<file path="src/rtl/spike_collector.sv">
// spike_collector
// Collects the three row-result packets of one timestep from the row adder,
// builds a 3x3 spike map, keeps the latest residual potentials per row, and
// hands the finished map downstream with its timestep index.
//
//  state      | meaning
//  -----------+---------------------------------------------------------
//  ST_COLLECT | accepting row packets until rows 1, 2 and 3 have arrived
//  ST_SEND    | map presented on out_*, waiting for out_ready
module spike_collector #(
    parameter int WIDTH     = 39,
    parameter int WIDTH_D   = 8,
    parameter int TIMESTEPS = 10,
    parameter int TS_W      = 8
) (
    input  logic                   clk,
    input  logic                   rst_n,
    input  logic                   in_valid,
    output logic                   in_ready,
    input  logic [WIDTH-1:0]       in_pkt,
    output logic                   out_valid,
    input  logic                   out_ready,
    output logic [8:0]             out_map,
    output logic [TS_W-1:0]        out_ts,
    input  logic [1:0]             rd_row,
    output logic [3*WIDTH_D-1:0]   rd_data,
    output logic                   done,
    output logic [2:0]             err
);

    typedef enum logic {
        ST_COLLECT = 1'b0,
        ST_SEND    = 1'b1
    } state_t;

    localparam logic [TS_W-1:0] TS_LAST = TS_W'(TIMESTEPS - 1);

    state_t               state;
    state_t               state_nxt;

    // got[0] tracks row 1, got[2] tracks row 3
    logic [2:0]           got;
    logic [2:0]           map_r   [1:3];
    logic [2:0]           map_wr  [1:3];
    logic [3*WIDTH_D-1:0] res_r   [1:3];
    logic [TS_W-1:0]      ts;

    logic [1:0]           pkt_type;
    logic [1:0]           pkt_row;
    logic [2:0]           pkt_spike;
    logic [3*WIDTH_D-1:0] pkt_res;
    logic                 unused_dest;

    logic                 in_hs;
    logic                 out_hs;
    logic                 type_bad;
    logic                 row_bad;
    logic                 pkt_ok;
    logic [2:0]           row_oh;
    logic                 complete;

    // packet field unpacking; the destination field has no meaning here
    always_comb begin
        pkt_type    = in_pkt[38:37];
        pkt_row     = in_pkt[28:27];
        pkt_spike   = in_pkt[26:24];
        pkt_res     = in_pkt[3*WIDTH_D-1:0];
        unused_dest = ^in_pkt[36:29];
    end

    // handshake qualification and completion detect
    always_comb begin
        in_hs    = in_valid && in_ready;
        out_hs   = out_valid && out_ready;
        type_bad = in_hs && (pkt_type != 2'b11);
        row_bad  = in_hs && (pkt_type == 2'b11) && (pkt_row == 2'd0);
        pkt_ok   = in_hs && (pkt_type == 2'b11) && (pkt_row != 2'd0);
        row_oh   = 3'b000;
        case (pkt_row)
            2'd1:    row_oh = 3'b001;
            2'd2:    row_oh = 3'b010;
            2'd3:    row_oh = 3'b100;
            default: row_oh = 3'b000;
        endcase
        complete = pkt_ok && ((got | row_oh) == 3'b111);
    end

    // spike map as it will look after this cycle's write, used to load out_map
    always_comb begin
        for (int r = 1; r <= 3; r++) begin
            map_wr[r] = (pkt_ok && (pkt_row == 2'(r))) ? pkt_spike : map_r[r];
        end
    end

    // state register
    always_ff @(posedge clk or negedge rst_n) begin
        if (!rst_n) begin
            state <= ST_COLLECT;
        end else begin
            state <= state_nxt;
        end
    end

    // next-state decode
    always_comb begin
        state_nxt = state;
        case (state)
            ST_COLLECT: if (complete)  state_nxt = ST_SEND;
            ST_SEND:    if (out_ready) state_nxt = ST_COLLECT;
            default:    state_nxt = ST_COLLECT;
        endcase
    end

    // decoded output
    always_comb begin
        in_ready = (state == ST_COLLECT);
    end

    // row-arrival flags and spike map; cleared when the map is taken
    always_ff @(posedge clk or negedge rst_n) begin
        if (!rst_n) begin
            got <= 3'b000;
            for (int r = 1; r <= 3; r++) map_r[r] <= 3'b000;
        end else if (out_hs) begin
            got <= 3'b000;
            for (int r = 1; r <= 3; r++) map_r[r] <= 3'b000;
        end else if (pkt_ok) begin
            got <= got | row_oh;
            for (int r = 1; r <= 3; r++) map_r[r] <= map_wr[r];
        end
    end

    // residuals are replaced per packet and survive across timesteps
    always_ff @(posedge clk or negedge rst_n) begin
        if (!rst_n) begin
            for (int r = 1; r <= 3; r++) res_r[r] <= '0;
        end else if (pkt_ok) begin
            for (int r = 1; r <= 3; r++) begin
                if (pkt_row == 2'(r)) res_r[r] <= pkt_res;
            end
        end
    end

    // output map is captured on completion and held for the whole send phase
    always_ff @(posedge clk or negedge rst_n) begin
        if (!rst_n) begin
            out_valid <= 1'b0;
            out_map   <= 9'd0;
        end else begin
            out_valid <= (state_nxt == ST_SEND);
            if (out_hs) begin
                out_map <= 9'd0;
            end else if (complete) begin
                out_map <= {map_wr[1], map_wr[2], map_wr[3]};
            end
        end
    end

    // timestep counter and end-of-inference pulse
    always_ff @(posedge clk or negedge rst_n) begin
        if (!rst_n) begin
            ts   <= '0;
            done <= 1'b0;
        end else begin
            done <= out_hs && (ts == TS_LAST);
            if (out_hs) begin
                ts <= (ts == TS_LAST) ? '0 : ts + 1'b1;
            end
        end
    end

    always_comb begin
        out_ts = ts;
    end

    // sticky error flags {bad_type, bad_row, dup_row}
    always_ff @(posedge clk or negedge rst_n) begin
        if (!rst_n) begin
            err <= 3'b000;
        end else begin
            if (type_bad)                     err[2] <= 1'b1;
            if (row_bad)                      err[1] <= 1'b1;
            if (pkt_ok && ((got & row_oh) != 3'b000)) err[0] <= 1'b1;
        end
    end

    // residual read port, zero for the unused select value
    always_comb begin
        rd_data = '0;
        case (rd_row)
            2'd1:    rd_data = res_r[1];
            2'd2:    rd_data = res_r[2];
            2'd3:    rd_data = res_r[3];
            default: rd_data = '0;
        endcase
    end

endmodule

</file>
<file path="config.mk">
export PLATFORM = asap7
export DESIGN_NAME = spike_collector
export DESIGN_NICKNAME = d
export VERILOG_FILES = /design/src/rtl/spike_collector.sv
export SDC_FILE = /design/constraint.sdc
export NUM_CORES = 1
export LEC_CHECK = 0
export ABC_CLOCK_PERIOD_IN_PS = 230
export BUFFER_PORTS_ARGS = -buffer_cell BUFx2_ASAP7_75t_R
export CAP_MARGIN = 10
export CORE_UTILIZATION = 34
export CORNER = BC
export DETAILED_ROUTE_END_ITERATION = 7
export PLACE_DENSITY = 0.6
export SLEW_MARGIN = 20
export SYNTH_ARGS = -nofsm -noshare
export SYNTH_HDL_FRONTEND = slang
export SYNTH_SLANG_ARGS = --single-unit
</file>
<file path="constraint.sdc">
# times in ps, capacitances in fF
create_clock -name clk -period 230 [get_ports clk]
set_input_delay 46 -clock clk [delete_from_list [all_inputs] [get_ports clk]]
set_output_delay 46 -clock clk [all_outputs]
set_load 1 [all_outputs]
</file>
==> results.md, run 1 <==
* TritonCTS Buffers at 9
* Worst EP required at 184 ps
* Core Box Area at 231 um2
* Mapped Cells at 548
* Clock Latency Late Sink at 50 ps
* HPWL Detailed at roughly 1100 um
* Overflow after GRT at 0
* Routed WL at 1600 um
* Post-route ant nets at 0
* Initial DRC Count at 127
* Starting density of the core at 34.6%
* DRC Markers at 0
* Via count at around 5300
* Largest net degree at the start of global routing at 30
* Gp weighted congestion at approximately 0.53
* P&R area growth vs syn at 18.7%
* Final worst path period share at 91.5%
* Vias in the first global route at about 5000
* Crit. End Element: output port
* Syn. warnings at 1
* Post-synth top area share at roughly half
* Placed cell area at 92.8 um2
* Final hold slack at roughly 8 ps
* CTS Sinks at about 110
* Wl on M2 at 697 um
* CP Class: flip-flop to output port
* Reg clk slew, reported paths at 23 ps
* Total die area at 301 um2
* Top post-synthesis cells by area: DFFASRHQNx1 (50%), AO21x1 (10%), AND2x2 (6.2%)
* Worst VDD drop at slightly below 5000 uV
* Fin. max-slew vios at 0
* Prevailing post-synth register cell: DFFASRHQNx1
* WL M3 at 728 um
* Buffers on Ports at 83
* Crit path DAT at 164 ps
* Sequential-to-total area share from yosys stat at 50.3%
* 1st-pass router iterations at 3
* CP startpoint kind: flip-flop
* Leak Pwr at 45.7 nW
* Async set or reset register ratio after synthesis at 100%
* Final setup viols at 0
* Root buffer cell: BUFx4
* Setup TNS at 0 ps
* Final Util at 41.1%
* H-tree levels at 3
* Fin. Hold Viols at 0
* Post-synthesis cell area at ~80 um2
* Antenna Cells at 0
* RSZ-0062 raised after global routing: no
* Boundary Pins at 92
* Register bit count reported by yosys at 106
* GRT Total Usage at 6.71%
* Max cap viols at 0
* Worst-margin pin slew at 104 ps
* CTS Buffer Depth at 2
* Max Fclk at 4750 MHz
* Final instance area at 94.9 um2
* Worst Hold Class: primary input to flip-flop
* Layout net count at 780
* Min Clock Period, post-route at 210 ps
* Status: completed
* Fraction of layout cells with a size suffix above 1 at 35.9%
* First-pass GRT wire length at 2570 um
* DR WL M4 at 102 um
* Die height at 17.3 um
* Average size of a mapped cell at 0.146 um2
* Tot Pwr at between 2 and 2.5 mW
* Die width at 17.3 um
* Fin Clk Skew at 3.24 ps
* CTS tree: built
* Power Density at 21200 mW/mm2
* Worst-path maximum fanout at 2
* Row count at 56
* Vias/cell at just over 6
* Post-CTS Resized at 0
* Rel. slew slack at about two thirds
* Area leader, netlist: DFFASRHQNx1
* R2R Setup Slk at 38 ps
* Filler cell count in the final layout at 1268
* Wire length per cell at around 1.9 um
* Post-synthesis cell type count at 39
==> per-layer routing <==
metal | vias up | track usage [%] | part of all wire [%]
M7 | - | 0 | 0
M6 | 0 | 0 | 0
M5 | 0 | 2.39 | 4.2
M4 | 66 | 1.73 | 6.4
M3 | 212 | 12.3 | 46
M2 | 2965 | 16.8 | 44
M1 | 2055 | - | -
==> per-stage QoR <==
stage                     worst slack [ps]  std cells
after global routing                  11.9        852
after CTS                             17.5        851
final                                 19.6        852
after detailed placement              25.8        835
after floorplan                       46.3        653
after global placement                26.1        835
==> final timing paths <==
path                       startpoint    endpoint  depth (start not counted)
max                          res_r[1]  rd_data[1]                          4
min                        in_pkt[20]   res_r[20]                          2
max reg2reg                 out_valid   res_r[39]                          5
min reg2reg                 out_ts[7]   out_ts[7]                          2
max in group asynchronous       rst_n   res_r[17]                          2
min in group asynchronous       rst_n    res_r[0]                          1
==> Yosys cell counts, types with 2 or more instances <==
| cell type | count |
|---|---|
| DFFASRHQNx1 | 106 |
| AO21x1 | 93 |
| INVx1 | 80 |
| AND2x2 | 57 |
| OA211x2 | 36 |
| NAND2x1 | 32 |
| NOR2x1 | 26 |
| AO21x2 | 17 |
| BUFx2 | 16 |
| OR2x2 | 11 |
| BUFx6f | 8 |
| AOI21x1 | 6 |
| BUFx3 | 6 |
| OA31x2 | 6 |
| AND4x1 | 5 |
| OA21x2 | 5 |
| OR3x1 | 4 |
| XNOR2x2 | 4 |
| AOI221x1 | 3 |
| OAI21x1 | 3 |
| AND2x4 | 2 |
| AND3x1 | 2 |
| BUFx4f | 2 |
| NAND3x2 | 2 |
| OR4x1 | 2 |
==> logic make-up after synthesis <==
logic type	count (synthesis)	share of synthesized area [%]
AOI/OAI and AO/OA	172	22.6
xor gates and xnor gates	5	1.02
DFF	106	50.3
buffers and inverters	114	8.42
and+or+nand+nor	150	17.6
other	1	0.0547
==> worst max-delay path, stage by stage (launching register included) <==
cell and delay, ps:
DFFASRHQNx1 49, NAND2x1 7, OA211x2 27, AO21x1 16
BUFx2 14
==> timing repair <==
| item | in CTS | in global routing |
|---|---|---|
| hold buffers | 0 | 1 |
| endpoints found under the setup margin | 0 | 0 |
| setup buffers | 0 | 0 |
| hold endpoints to repair | 0 | 1 |
==> area by class of cell <==
type	count	area, um2	area share (%)
Multi-Input combinational cell	327	33.0	34.8
Timing Repair Buffer	103	8.19	8.63
Clock buffer	14	1.81	1.90
Inverter	82	3.65	3.84
Sequential cell	106	40.2	42.3
Tap cell	112	3.27	3.44
Tie cell	106	4.64	4.88
Clock inverter	2	0.190	0.200
==> cell usage in the layout (no fill, tap or decap), types with 7 or more instances in the layout <==
master,netlist,final
AND2x2,57,57
AO21x1,93,93
AO21x2,17,17
BUFx2,16,85
BUFx3,6,12
BUFx4,0,9
BUFx6f,8,7
DFFASRHQNx1,106,106
INVx1,80,80
NAND2x1,32,32
NOR2x1,26,26
OA211x2,36,36
OR2x2,11,11
TIEHIx1,1,106
==> where the power goes <==
part           switching, mW  internal, mW
clock                  0.234         0.203
sequential             0.107         0.825
combinational          0.294         0.345
==> sequential cells by signal, indices dropped and copies added (netlist names) <==
signal and flops:
res_r 72, map_r 9, out_map 9, out_ts 8, err 3, got 3
done 1, out_valid 1
(Power assumes the default switching activity.)
==> run 2: changes to the inputs <==
- CELL_PAD_IN_SITES_DETAIL_PLACEMENT: not set -> 0
- CELL_PAD_IN_SITES_GLOBAL_PLACEMENT: not set -> 1
- PLACE_DENSITY: 0.6 -> 0.7
==> results.md, run 2 (same netlist as run 1, synthesis figures left out) <==
* Largest Register: res_r
* Gp weighted congestion at 0.552
* R2R Setup Slk at around 32 ps
* Root buffer cell: BUFx4
* Largest net degree at the start of global routing at 77
* GRT Total Usage at 6.88%
* Leak Pwr at 45.4 nW
* Largest register FFs at 72
* Worst Hold Class: primary input to flip-flop
* DRC Markers at 0
* RR Endpoint: out_map[0]
* Initial DRC Count at 143
* Postcts setup bufs at 0
* Sw power at 0.641 mW
* Die height at roughly 17 um
* P_int at 1.36 mW
* Power Density at around 21000 mW/mm2
* CP cell instances: NAND2x1 -> OA211x2 -> AO21x1 -> BUFx2
* CTS tree: built
* Worst-margin pin slew at 164 ps
* Final setup viols at 0
* Non-Filler Instances at 849
* Crit path DAT at 166 ps
* R2r worst-path depth at 5
* 1st-pass router iterations at 3
* DR WL M4 at 109 um
* Switching part of the total at 32.0%
* Vias/cell at 6.47
* Final Util at 40.9%
* Placed Cells at 833
* P&R area growth vs syn at 18.3%
* Filler cell count in the final layout at 1171
* Final worst path period share at between 90% and 100%
* CTS Buffer Depth at 2
* Crit. End Element: output port
* Min-delay src: out_ready
* Worst R2R Start: out_valid
* Pre-CTS setup slack at 18.4 ps
* Placed cell area at 92.7 um2
* Total die area at 301 um2
* Die width at 17.3 um
* Final hold slack at 4.39 ps
* Core Box Area at 231 um2
* Status: completed
* Buffers on Ports at slightly above 80
* Wl on M2 at 676 um
* Post-CTS Resized at 0
* Tot Pwr at 2.00 mW
* TritonCTS Buffers at 9
* Max Fclk at about 4700 MHz
* First-pass GRT wire length at 2680 um
* CP max stage cell: DFFASRHQNx1
* Rel. slew slack at roughly 49%
* Clock Power Share at a little over a fifth
* Sequential share of power at 46.6%
* Via count at between 5000 and 6000
* Max cap viols at 0
* CP Class: flip-flop to output port
* Fraction of layout cells with a size suffix above 1 at 35.7%
* Fin. max-slew vios at 0
* Min Clock Period, post-route at 212 ps
* HPWL Detailed at between 1000 and 1500 um
* Fin. Hold Viols at 0
* Worst setup margin at 18.3 ps
* Hold path cells at 2
* Reg clk slew, reported paths at 22 ps
* Worst-path maximum fanout at 2
* Max layer used: M5
* Fin Clk Skew at about 3.4 ps
* Post-route ant nets at 0
* Final instance area at approximately 95 um2
* WL M3 at roughly 830 um
* RSZ-0062 raised after global routing: no
* Worst VDD drop at between 5000 and 6000 uV
* CTS Hold Bufs at 0
* Row count at 56
* CTS Sinks at 106
* Routed WL at ~1700 um
* H-tree levels at 3
* Clock Latency Late Sink at 50 ps
* Starting density of the core at between 30% and 40%
* Worst EP required at 184 ps
* CP startpoint kind: flip-flop
* Setup TNS at 0 ps
* Biggest regs: res_r: 72 flops, map_r: 9 flops, out_map: 9 flops
* Overflow after GRT at 0
* Leading cell types in the layout, fill and taps excluded: DFFASRHQNx1 (106), TIEHIx1 (106), AO21x1 (93)
* Layout net count at 777
* Max incr delay on CP at 49 ps
* Boundary Pins at 92
* Vias in the first global route at 5275
* Wire length per cell at 1.98 um
* Comb power frac at 32.2%
* Antenna Cells at 0
* Min-Delay Endpoint: out_valid
==> run 2: cell count changes in the layout (fill, tap and decap cells not counted) <==
cell / before / now
INVx3: 0 / 3
INVx4: 2 / 1
BUFx12: 2 / 3
BUFx2: 85 / 84
BUFx3: 12 / 10
INVx5: 1 / 0
BUFx8: 2 / 0
==> run 2: cell type report <==
class                      count  area [um2]  share of cell area, %
tap                          112        3.27                   3.45
clock inverter                 3       0.219                  0.231
tie                          106        4.64                   4.90
multi-input combinational    327        33.0                   34.9
timing repair buffer         100        7.95                   8.40
inverter                      82        3.65                   3.85
clock buffer                  13        1.69                   1.79
sequential                   106        40.2                   42.5
==> run 2: worst max path at each step <==
stage	from	endpoint
floorplan	out_valid	out_map[2]
finish	res_r[3]	rd_data[3]
CTS	res_r[3]	rd_data[3]
global route	res_r[3]	rd_data[3]
global placement	in_pkt[38]	out_map[0]
detailed placement	in_pkt[37]	out_map[4]
==> run 2: routing by layer <==
metal  vias up  GRT usage (%)
M7           -              0
M6           0              0
M5           0           2.62
M4          66           1.39
M3         271           13.6
M2        3105           16.2
M1        2047              -
==> run 2: power by group through the flow <==
stage / Clock, mW / Sequential, mW / Combinational (mW)
final: 0.426 / 0.933 / 0.645
after floorplan: 0 / 0.941 / 0.505
after global placement: 0 / 0.950 / 0.634
after CTS: 0.434 / 0.934 / 0.648
after detailed placement: 0 / 0.952 / 0.643
after global routing: 0.451 / 0.942 / 0.680
==> run 2: worst max-delay path: cells and delay by family, from the launching register on <==
family | cells | cell delay, ps
flip-flops | 1 | 49
AO/OA/AOI/OAI | 2 | 44
AND/OR/NAND/NOR | 1 | 8
buffers and inverters | 1 | 15
==> run 3: changes to the inputs <==
- CORE_UTILIZATION: 34 -> 30
- PLACE_DENSITY: 0.7 -> 0.64
==> results.md, run 3 (same netlist as run 1, synthesis figures left out) <==
* Post-route ant nets at 0
* DRC Markers at 0
* Final instance area at 94.8 um2
* CP cell instances: BUFx2 -> BUFx6f -> NAND2x1 -> OA211x2 -> AO21x1 -> BUFx2
* WP buf/inv at 3
* Final worst path period share at 96.6%
* Largest register FFs at roughly 70
* CP Class: primary input to output port
* WL M3 at just over 800 um
* Max cap viols at 0
* Root buffer cell: BUFx4
* Placed cell area at 93.0 um2
* Core Box Area at 263 um2
* Status: completed
* 1st-pass router iterations at 4
* First-pass GRT wire length at between 2000 and 3000 um
* Routed WL at 1740 um
* Die width at between 15 and 20 um
* Worst-path maximum fanout at 20
* H-tree levels at 3
* Wl on M2 at roughly 740 um
* Max Fclk at 4500 MHz
* CTS tree: built
* R2r worst-path depth at 4
* Postcts setup bufs at 0
* R2R Setup Slk at 30 ps
* Via count at 5478
* Clock Latency Late Sink at between 40 and 50 ps
* CP startpoint kind: primary input
* Fraction of layout cells with a size suffix above 1 at 35.7%
* DR WL M4 at 93 um
* Total die area at between 300 and 400 um2
* Min Clock Period, post-route at 222 ps
* Largest net degree at the start of global routing at 57
* Worst-margin pin slew at roughly 110 ps
* Max incr delay on CP at 26 ps
* Fin. max-slew vios at 0
* Boundary Pins at 92
* Antenna Cells at 0
* CTS Buffer Depth at 2
* Power Density at ~21000 mW/mm2
* P&R area growth vs syn at 18.6%
* Worst R2R Start: out_valid
* Crit-path leading delay family: buffers and inverters
* Vias/cell at 6.39
* Biggest regs: res_r: 72 flops, map_r: 9 flops, out_map: 9 flops
* CP max stage cell: OA211x2
* Post-CTS Resized at 0
* Vias in the first global route at ~5300
* Die height at between 15 and 20 um
* Leak Pwr at 45.4 nW
* Hold path cells at 2
* Worst EP required at around 180 ps
* Leading cell types in the layout, fill and taps excluded: DFFASRHQNx1 (106), TIEHIx1 (106), AO21x1 (93)
* CTS Sinks at ~110
* CTS Hold Bufs at 0
* Overflow after GRT at 0
* Rel. slew slack at 65.1%
* Min-delay src: out_ready
* Fin. Hold Viols at 0
* Setup TNS at 0 ps
* Placed Cells at 841
* Crit path DAT at between 150 and 200 ps
* Starting density of the core at 30.4%
* Reg clk slew, reported paths at 22 ps
* Worst VDD drop at 4640 uV
* Largest Register: res_r
* Layout net count at ~800
* Fin Clk Skew at 3.10 ps
* Min-Delay Endpoint: out_valid
* Filler cell count in the final layout at 1301
* CP dominant cell by count: BUFx2
* Buffers on Ports at 83
* Wire length per cell at 2.02 um
* TritonCTS Buffers at 9
* Initial DRC Count at 103
* RR Endpoint: res_r[36]
* WP depth at 6
* GRT Total Usage at 6.38%
* Row count at 60
* Final setup viols at 0
* CP startpoint: rd_row[1]
* Crit. End Element: output port
* RSZ-0062 raised after global routing: no
* Gp weighted congestion at 0.535
* Worst Hold Class: primary input to flip-flop
* Non-Filler Instances at 857
* Final hold slack at 4.42 ps
* HPWL Detailed at between 1000 and 1500 um
run 3: worst max path at each step:
stage / end / slack (ps)
2_1_floorplan: out_map[2] / 46
3_3_place_gp: rd_data[3] / 17
3_5_place_dp: rd_data[3] / 16
4_1_cts: rd_data[3] / 16
5_1_grt: rd_data[3] / 6
6_report: rd_data[21] / 8
run 3: area by class of cell:
cell class | count | area [um2] | share of cell area [%]
flip-flops and latches | 106 | 40.2 | 42.4
multi-input cells | 327 | 33.0 | 34.8
repair buffers | 100 | 8.00 | 8.44
tie cells | 106 | 4.64 | 4.89
inverters | 82 | 3.65 | 3.84
well taps | 120 | 3.50 | 3.69
clock buffers | 15 | 1.76 | 1.86
clock inverters | 1 | 0.0729 | 0.0769
run 3: power breakdown:
part / leakage [nW] / internal [mW] / switching (mW)
logic: 31.8 / 0.344 / 0.300
clock network: 1.43 / 0.185 / 0.223
registers: 12.1 / 0.825 / 0.109
total: 45.4 / 1.35 / 0.632
run 3: per-stage QoR:
| stage | setup slack (ps) | total power [mW] | util, % |
|---|---|---|---|
| floorplan | 46.3 | 1.45 | - |
| global placement | 16.9 | 1.59 | 35.3 |
| detailed placement | 16.1 | 1.60 | 35.3 |
| CTS | 16.0 | 2.00 | 36.0 |
| global route | 6.37 | 2.06 | 36.0 |
| finish | 7.87 | 1.99 | 36.0 |
run 3: routing by layer:
metal / up-vias / track usage, % / part of all wire [%]
M3: 231 / 12.4 / 48
M2: 3134 / 15.2 / 43
M6: 0 / 0 / 0
M4: 66 / 1.32 / 5.4
M5: 0 / 2.49 / 4.2
M1: 2047 / - / -
M7: - / 0 / 0
